**src/rtl/mips_instr_encoder.sv**
```systemverilog
// mips_instr_encoder: packs symbolic MIPS instruction requests into 32-bit
// words, buffers them in a small FIFO and streams them into instruction
// memory at consecutive word addresses starting from BASE_ADDR.
//
//   state | meaning
//   ------+-------------------------------------------------------------
//   IDLE  | waiting for the first request of a program
//   LOAD  | accepting requests while the FIFO has room
//   DRAIN | last request taken; flushing FIFO and output register
//   DONE  | one-cycle completion pulse, then back to IDLE
module mips_instr_encoder #(
  parameter int DEPTH     = 4,
  parameter int ADDR_W    = 8,
  parameter int BASE_ADDR = 0
) (
  input  logic              clk,
  input  logic              reset,
  input  logic              in_valid,
  output logic              in_ready,
  input  logic              in_last,
  input  logic [4:0]        op_sel,
  input  logic [4:0]        rs,
  input  logic [4:0]        rt,
  input  logic [4:0]        rd,
  input  logic [4:0]        shamt,
  input  logic [15:0]       imm,
  input  logic              imem_stall,
  output logic              imem_we,
  output logic [ADDR_W-1:0] imem_addr,
  output logic [31:0]       imem_wdata,
  output logic              done,
  output logic              err,
  output logic              addr_wrap
);

  localparam int PW = $clog2(DEPTH);
  localparam int CW = PW + 1;
  localparam logic [CW-1:0]     FULL = CW'(DEPTH);
  localparam logic [ADDR_W-1:0] BASE = ADDR_W'(BASE_ADDR);

  typedef enum logic [1:0] {IDLE, LOAD, DRAIN, DONE} state_t;

  state_t        state, state_nxt;
  logic [31:0]   mem [DEPTH];
  logic [PW-1:0] wr_ptr, rd_ptr;
  logic [CW-1:0] count;

  logic [31:0]   word;
  logic          op_ok;
  logic          is_r, shift_imm;
  logic [5:0]    funct, opcode;
  logic          accept, push, pop, wr_done;

  // Encode the incoming request into a MIPS word and flag unsupported selectors.
  always_comb begin
    funct     = 6'h00;
    opcode    = 6'h00;
    is_r      = 1'b0;
    shift_imm = 1'b0;
    op_ok     = 1'b1;
    case (op_sel)
      5'd0:  begin is_r = 1'b1; funct = 6'h20; end
      5'd1:  begin is_r = 1'b1; funct = 6'h21; end
      5'd2:  begin is_r = 1'b1; funct = 6'h22; end
      5'd3:  begin is_r = 1'b1; funct = 6'h23; end
      5'd4:  begin is_r = 1'b1; funct = 6'h24; end
      5'd5:  begin is_r = 1'b1; funct = 6'h25; end
      5'd6:  begin is_r = 1'b1; funct = 6'h26; end
      5'd7:  begin is_r = 1'b1; funct = 6'h27; end
      5'd8:  begin is_r = 1'b1; funct = 6'h2a; end
      5'd9:  begin is_r = 1'b1; funct = 6'h00; shift_imm = 1'b1; end
      5'd10: begin is_r = 1'b1; funct = 6'h04; end
      5'd11: begin is_r = 1'b1; funct = 6'h02; shift_imm = 1'b1; end
      5'd12: begin is_r = 1'b1; funct = 6'h06; end
      5'd13: begin is_r = 1'b1; funct = 6'h03; shift_imm = 1'b1; end
      5'd14: begin is_r = 1'b1; funct = 6'h07; end
      5'd15: opcode = 6'h04;
      5'd16: opcode = 6'h05;
      5'd17: opcode = 6'h23;
      5'd18: opcode = 6'h2b;
      5'd19: opcode = 6'h08;
      5'd20: opcode = 6'h09;
      5'd21: opcode = 6'h0c;
      5'd22: opcode = 6'h0d;
      5'd23: opcode = 6'h0e;
      default: op_ok = 1'b0;
    endcase
    if (is_r)
      word = {6'h00, (shift_imm ? 5'd0 : rs), rt, rd, (shift_imm ? shamt : 5'd0), funct};
    else
      word = {opcode, rs, rt, imm};
  end

  assign accept  = in_valid && in_ready;
  assign push    = accept && op_ok;
  assign pop     = (count != '0) && (!imem_we || !imem_stall);
  assign wr_done = imem_we && !imem_stall;

  // State register.
  always_ff @(posedge clk) begin
    if (reset) state <= IDLE;
    else       state <= state_nxt;
  end

  // Next-state logic and handshake/completion outputs from registered state.
  always_comb begin
    state_nxt = state;
    in_ready  = 1'b0;
    done      = 1'b0;
    case (state)
      IDLE: begin
        in_ready = 1'b1;
        if (in_valid) state_nxt = in_last ? DRAIN : LOAD;
      end
      LOAD: begin
        in_ready = (count < FULL);
        if (in_valid && (count < FULL) && in_last) state_nxt = DRAIN;
      end
      DRAIN: begin
        if ((count == '0) && !imem_we) state_nxt = DONE;
      end
      DONE: begin
        done      = 1'b1;
        state_nxt = IDLE;
      end
      default: state_nxt = IDLE;
    endcase
  end

  // FIFO storage; contents need no reset because the pointers define validity.
  always_ff @(posedge clk) begin
    if (push) mem[wr_ptr] <= word;
  end

  // FIFO pointers, output register, address counter and sticky flags.
  always_ff @(posedge clk) begin
    if (reset) begin
      wr_ptr     <= '0;
      rd_ptr     <= '0;
      count      <= '0;
      imem_we    <= 1'b0;
      imem_addr  <= BASE;
      imem_wdata <= 32'h0;
      err        <= 1'b0;
      addr_wrap  <= 1'b0;
    end else begin
      if (push) wr_ptr <= wr_ptr + 1'b1;
      if (pop) begin
        rd_ptr     <= rd_ptr + 1'b1;
        imem_wdata <= mem[rd_ptr];
        imem_we    <= 1'b1;
      end else if (wr_done) begin
        imem_we    <= 1'b0;
      end
      count <= count + CW'(push) - CW'(pop);

      if (accept) begin
        if (state == IDLE) begin
          err       <= !op_ok;
          addr_wrap <= 1'b0;
        end else if (!op_ok) begin
          err       <= 1'b1;
        end
      end

      // The output register is always empty in IDLE, so the restart never
      // collides with a completing write.
      if (accept && (state == IDLE)) begin
        imem_addr <= BASE;
      end else if (wr_done) begin
        imem_addr <= imem_addr + 1'b1;
        if (imem_addr == '1) addr_wrap <= 1'b1;
      end
    end
  end

endmodule

```
**config.mk**
```make
export PLATFORM = ihp-sg13g2
export DESIGN_NAME = mips_instr_encoder
export DESIGN_NICKNAME = d
export VERILOG_FILES = /design/src/rtl/mips_instr_encoder.sv
export SDC_FILE = /design/constraint.sdc
export NUM_CORES = 1
export LEC_CHECK = 0
export BUFFER_PORTS_ARGS = -buffer_cell sg13g2_buf_2
export CAP_MARGIN = 5
export CORE_ASPECT_RATIO = 0.8
export CORE_UTILIZATION = 35
export CTS_CLUSTER_SIZE = 8
export DETAILED_ROUTE_END_ITERATION = 10
export GPL_TIMING_DRIVEN = 0
export PLACE_DENSITY_LB_ADDON = 0.3
export SYNTH_ARGS = -nofsm -noshare
export SYNTH_HDL_FRONTEND = slang
export SYNTH_SLANG_ARGS = --single-unit
```
**constraint.sdc**
```tcl
create_clock -name clk -period 1.4 [get_ports clk]
set_input_delay 0.14 -clock clk [delete_from_list [all_inputs] [get_ports clk]]
set_output_delay 0.14 -clock clk [all_outputs]
set_load 0.02 [all_outputs]
```
==> flow_metrics.tcl, run 1 <==
set metrics [dict create \
    p_switching_w 0.00269 \
    io_pins 91 \
    p_int_w 0.0125 \
    routabilityCongestion 0.477 \
    drv_fanout 1 \
    tap_cells 0 \
    grt_pass1_wl_mm 46.2 \
    yosysWarnings 1 \
    drc_errors 0 \
    start_kind "input port" \
    die-area_um2 59200 \
    worst_hold_path.endpoint "mem[2][4]" \
    path_buf_inv 6 \
    chipHeight_um 221 \
    nets 1122 \
    drt-metal2-wl_mm 15.9 \
    synth_seq_area_share_pct 56.5 \
    netlist.area_leader.share_pct 56.5 \
    r2r_end "mem[3][21]" \
    critPathMostFrequentCell "buf_2" \
    p_leak_nw 1540 \
    finish.utilization_pct 45.9 \
    share_comb_of_total_power_pct 11.2 \
    port_buffers 85 \
    status "finished, violations left" \
    cts_buffer_depth 3 \
    crit_type "input port to flop" \
    via_per_inst 5.42 \
    drive_gt1_share_pct 21.8 \
    hp-class "input port to flop" \
    r2r_cells 9 \
    violations "fanout limit" \
    instances_no_fill 1089 \
    grt_overflow 0 \
    synthTopCellsByCount "dfrbpq_1 (175), nand2_1 (129), o21ai_1 (70), mux2_1 (45), a21oi_1 (41)" \
    syn2layout_area_growth_pct 27.6 \
    grt_pass1_vias 6356 \
    cp.required_ns 1.65 \
    finalMaxSlewViolations 0 \
    hold_viol_final 0 \
    synth_top_area_cell "dfrbpq_1" \
    ant_nets 0 \
    synthTopCellsByArea "dfrbpq_1 (57%), mux4_1 (7.8%), nand2_1 (6.2%)" \
    ir_worst_vdd_mv 10.9 \
    slew-limit-headroom_pct 87.1 \
    postRouteWirelength_mm 30.7 \
    cts_tree "done" \
    num_antenna_cells 0 \
    power_density_nw_per_um2 783 \
    cp_slowest_cell "dlygate4sd3_1" \
    rrSetupSlack_ns 0.10 \
    ys.flop_type "dfrbpq_1" \
    clkPwrFrac_pct 33.4 \
    yosysMostFrequentCell "dfrbpq_1" \
    synthDistinctLibCells 36 \
    fin_crit_ns 1.33 \
    cpPeakStageDelay_ns 0.35 \
    path_cells "dlygate4sd3_1, buf_2, nor2b_2, nand4_1, buf_4, buf_2, buf_4, buf_2, mux2_1" \
    rows 48 \
    route.metal4.wl_um 393 \
    avgSynthCellArea_um2 21.4 \
    cts.clk_slew.worst_paths_ns 0.03 \
    synthCells 710 \
    cts_sinks 175 \
    coreArea_um2 42200 \
    period_share_pct 94.8 \
    max_freq_ghz 0.754 \
    rsz0062_at_grt "no" \
    regToRegStartpoint "state[1]" \
    grt_max_degree 17 \
    initial_core_util_pct 36.0 \
    grt_antenna_before_repair 0 \
    min_from "imm[4]" \
    hpwl_mm 23.7 \
    worstMarginPinSlew_ns 0.324 \
    dp.cells 1012 \
    cp_top_family "buffers and inverters" \
    power_frac_seq_pct 55.4 \
    design_area_um2 19300 \
    drt_pass1_iterations 4 \
    synth_area_um2 15200 \
    whs_path_depth 3 \
    grt_use_total_pct 6.88 \
    cts_max_level 5 \
    clock_latency_ns 0.37 \
    die_w_um 268 \
    setup-violations-final 0 \
    max-cap-violations 0 \
    wl_per_cell_um 28.2 \
    cts_buffers 49 \
    crit_arrival_ns 1.58 \
    drt-initial-drc-count 266 \
    finClkSkew_ns 0.00491 \
    switching_share_pct 17.8 \
    cp_max_fo 8 \
    cts-root-buf "buf_8" \
    worst_setup_path_end_kind "flop" \
    vias 5906 \
    place_area_um2 17500 \
    wl_metal3_mm 14.5 \
    ys_ff_latch 175 \
]
## routing by layer
metal / up-vias / track usage (%) / part of all wire (%)
Metal4: 0 / 0.178 / 1.3
Metal3: 52 / 11.8 / 47
Metal1: 3223 / - / -
Metal2: 2631 / 16.0 / 52
Metal5: - / 0 / 0
## timing repair
item                                    4_1_cts  5_1_grt
endpoints found under the setup margin       66       73
setup buffers                                 0        6
pin swaps                                     0        2
gates resized for setup                      15       14
hold buffers                                  7        0
hold endpoints to repair                     21        0
## logic make-up (layout without fill, tap and decap cells)
kind of cell / count (synthesis) / count (layout) / synth area share (%)
and+or+nand+nor: 215 / 215 / 11.6
DFF: 175 / 175 / 56.5
AOI/OAI and AO/OA: 129 / 129 / 8.10
muxes: 104 / 104 / 16.9
buffers and inverters: 74 / 279 / 5.74
xor gates and xnor gates: 11 / 11 / 1.05
other: 2 / 176 / 0.0957
## worst register-to-register path, stage delays in order, from the launching register on
cell,delay (ns)
dfrbpq_1,0.18
buf_8,0.08
nand2b_2,0.14
nor3_2,0.15
buf_2,0.11
and2_1,0.11
buf_8,0.09
buf_16,0.07
buf_8,0.08
mux2_2,0.18
## cell usage in the layout (no fill, tap or decap), drive strengths merged
master / synthesis / routed
nand4: 7 / 7
inv: 12 / 27
dfrbpq: 175 / 175
tielo: 1 / 1
xor2: 1 / 1
xnor2: 10 / 10
buf: 62 / 245
or3: 2 / 2
nand3b: 5 / 5
mux4: 31 / 31
nor3: 11 / 11
nor2: 17 / 17
tiehi: 1 / 175
a21o: 6 / 6
a221oi: 4 / 4
a22oi: 8 / 8
nor4: 3 / 3
nand3: 5 / 5
mux2: 73 / 73
a21oi: 41 / 41
nand2: 130 / 130
and3: 3 / 3
and2: 11 / 11
o21ai: 70 / 70
nand2b: 7 / 7
nor2b: 12 / 12
or2: 2 / 2
dlygate4sd3: 0 / 7
## flip-flops by register name, summed over array words and instances (netlist names)
signal and flops:
mem 124, imem_wdata 31, imem_addr 8, count 3, rd_ptr 2, state 2, wr_ptr 2, addr_wrap 1
err 1, imem_we 1
## power groups by stage
| stage | registers [W] | clock network, W | logic, W |
|---|---|---|---|
| CTS | 0.00840 | 0.00510 | 0.00169 |
| floorplan | 0.00838 | 0 | 0.00122 |
| global route | 0.00845 | 0.00534 | 0.00185 |
| finish | 0.00839 | 0.00506 | 0.00170 |
| detailed placement | 0.00845 | 0 | 0.00166 |
| global placement | 0.00843 | 0 | 0.00159 |
## layout make-up
class,instances,area (um^2)
Clock inverter,15,81.6
Buffer,62,806
Clock buffer,49,1500
Multi-Input combinational cell,459,5710
Timing Repair Buffer,141,1320
Sequential cell,175,8570
Fill cell,2469,22800
Inverter,12,65.3
Tie cell,176,1280
## stage by stage
step	setup WS, ns	hold WS [ns]	setup TNS, ns	total power (W)
finish	0.0733	0.0292	0	0.0151
CTS	0.00566	0.00888	0	0.0152
global placement	0.100	0.271	0	0.0100
global route	0.0146	0.0279	0	0.0156
detailed placement	-0.479	0.278	-23.72	0.0101
floorplan	0.346	0.260	0	0.00960
## worst max path at each step
stage          startpoint        endpoint  slack, ns  depth (start not counted)
6_report         in_valid      mem[1][31]       0.07                          9
3_3_place_gp    op_sel[0]      mem[3][11]       0.10                          6
5_1_grt          count[2]  imem_wdata[14]       0.01                          8
2_1_floorplan    state[1]      mem[0][28]       0.35                          7
3_5_place_dp    op_sel[4]      mem[2][23]      -0.48                          9
4_1_cts          state[1]       mem[1][5]      0.006                          8
No activity file was read; power rests on OpenSTA's default activity.
==> run 2: changes to the inputs <==
==> constraint.sdc (replaced) <==
create_clock -name clk -period 1.4 [get_ports clk]
set_input_delay 0.28 -clock clk [delete_from_list [all_inputs] [get_ports clk]]
set_output_delay 0.28 -clock clk [all_outputs]
set_load 0.02 [all_outputs]
==> flow_metrics.tcl, run 2 (synthesis gave the netlist of run 1 again) <==
set metrics [dict create \
    ir_worst_vdd_mv 11.0 \
    grt_max_degree 17 \
    setup-violations-final 0 \
    p_switching_w 0.00270 \
    design_area_um2 19300 \
    largest_register_ffs 124 \
    ant_nets 0 \
    p_leak_nw 1550 \
    fin_crit_ns 1.32 \
    chipHeight_um 221 \
    num_antenna_cells 0 \
    grt_antenna_before_repair 0 \
    drt-initial-drc-count 258 \
    via_per_inst 5.43 \
    drive_gt1_share_pct 22.1 \
    postRouteWirelength_mm 30.7 \
    reg_top3 "mem: 124 flops, imem_wdata: 31 flops, imem_addr: 8 flops" \
    port_buffers 85 \
    max_freq_ghz 0.755 \
    period_share_pct 94.6 \
    worst_setup_path_end_kind "flop" \
    drt_pass1_iterations 4 \
    drv_fanout 1 \
    initial_core_util_pct 36.0 \
    nets 1117 \
    grt_pass1_vias 6325 \
    finalMaxSlewViolations 0 \
    power_frac_seq_pct 55.4 \
    cts-root-buf "buf_8" \
    grt_use_total_pct 6.87 \
    cts_buffers 49 \
    violations "fanout limit" \
    hp-class "input port to flop" \
    start_kind "input port" \
    fillers 2477 \
    grt_overflow 0 \
    io_pins 91 \
    grt_pass1_wl_mm 46.1 \
    worstMarginPinSlew_ns 0.324 \
    largest_register "mem" \
    routabilityCongestion 0.477 \
    p_int_w 0.0124 \
    crit_arrival_ns 1.57 \
    cts_hold_buf 0 \
    coreArea_um2 42200 \
    cts.clk_slew.worst_paths_ns 0.03 \
    switching_share_pct 17.8 \
    hold_viol_final 0 \
    place_area_um2 17500 \
    drc_errors 0 \
    final_cell_mix "dfrbpq_1 (175), tiehi (175), nand2_1 (127), buf_2 (124), o21ai_1 (70)" \
    clkPwrFrac_pct 33.5 \
    whs_ns 0.127 \
    die-area_um2 59200 \
    hpwl_mm 23.7 \
    cts_max_level 5 \
    tap_cells 0 \
    slew-limit-headroom_pct 87.1 \
    cts_tree "done" \
    crit_type "input port to flop" \
    wl_per_cell_um 28.3 \
    cts_buffer_depth 3 \
    cp_max_fo 8 \
    syn2layout_area_growth_pct 27.0 \
    clock_latency_ns 0.37 \
    share_comb_of_total_power_pct 11.2 \
    power_density_nw_per_um2 786 \
    rows 48 \
    max-cap-violations 0 \
    vias 5885 \
    status "finished, violations left" \
    die_w_um 268 \
    cts_sinks 175 \
    finClkSkew_ns 0.00523 \
    cp.required_ns 1.65 \
]
run 2: worst paths after layout:
check / start / endpoint / slack (ns) / cells past startpoint
max reg2reg: state[1] / mem[3][21] / 0.09 / 9
max: op_sel[4] / mem[1][31] / 0.08 / 9
min: rt[3] / mem[3][19] / 0.13 / 2
min reg2reg: mem[3][3] / mem[3][3] / 0.28 / 2
run 2: per-layer routing:
layer / vias up / GRT usage (%) / routed length (um)
Metal5: - / 0 / 0
Metal4: 0 / 0.178 / 387
Metal3: 42 / 11.8 / 14500
Metal2: 2629 / 16.0 / 15800
Metal1: 3214 / - / -
run 2: repair_timing:
action                     in CTS  in global routing
setup endpoints to repair      66                 75
setup buffers                   0                  8
gates cloned                    0                  0
gates resized for setup        15                 15
pin swaps                       0                  4
run 2: through the flow:
step                total power [W]  utilization [%]  setup TNS (ns)  setup slack (ns)  cells
floorplan                   0.00960                -               0             0.253    884
global placement             0.0100             40.8          -0.296           -0.0396    969
detailed placement           0.0101             41.5          -37.99            -0.619   1012
CTS                          0.0152             45.4               0           0.00566   1076
global route                 0.0156             45.7        -0.00403          -0.00403   1084
finish                       0.0151             45.7               0            0.0751   1084
run 2: area by class of cell:
type	instances	area, um^2	area share, %
Tie cell	176	1280	6.63
Sequential cell	175	8570	44.5
Multi-Input combinational cell	459	5710	29.7
Clock buffer	49	1500	7.81
Timing Repair Buffer	136	1240	6.44
Buffer	62	806	4.18
Inverter	12	65.3	0.339
Clock inverter	15	81.6	0.424
run 2: power by group through the flow:
stage | sequential, W | combinational [W] | clock, W
3_3_place_gp | 0.00843 | 0.00159 | 0
2_1_floorplan | 0.00838 | 0.00122 | 0
6_report | 0.00839 | 0.00169 | 0.00507
5_1_grt | 0.00845 | 0.00184 | 0.00534
3_5_place_dp | 0.00845 | 0.00166 | 0
4_1_cts | 0.00840 | 0.00168 | 0.00510
run 2: worst max-delay path, stage by stage:
cell	delay (ns)
buf_8	0.06
buf_1	0.19
nand2_1	0.20
nand4_1	0.09
buf_4	0.11
buf_2	0.15
buf_4	0.14
buf_2	0.15
mux2_1	0.19
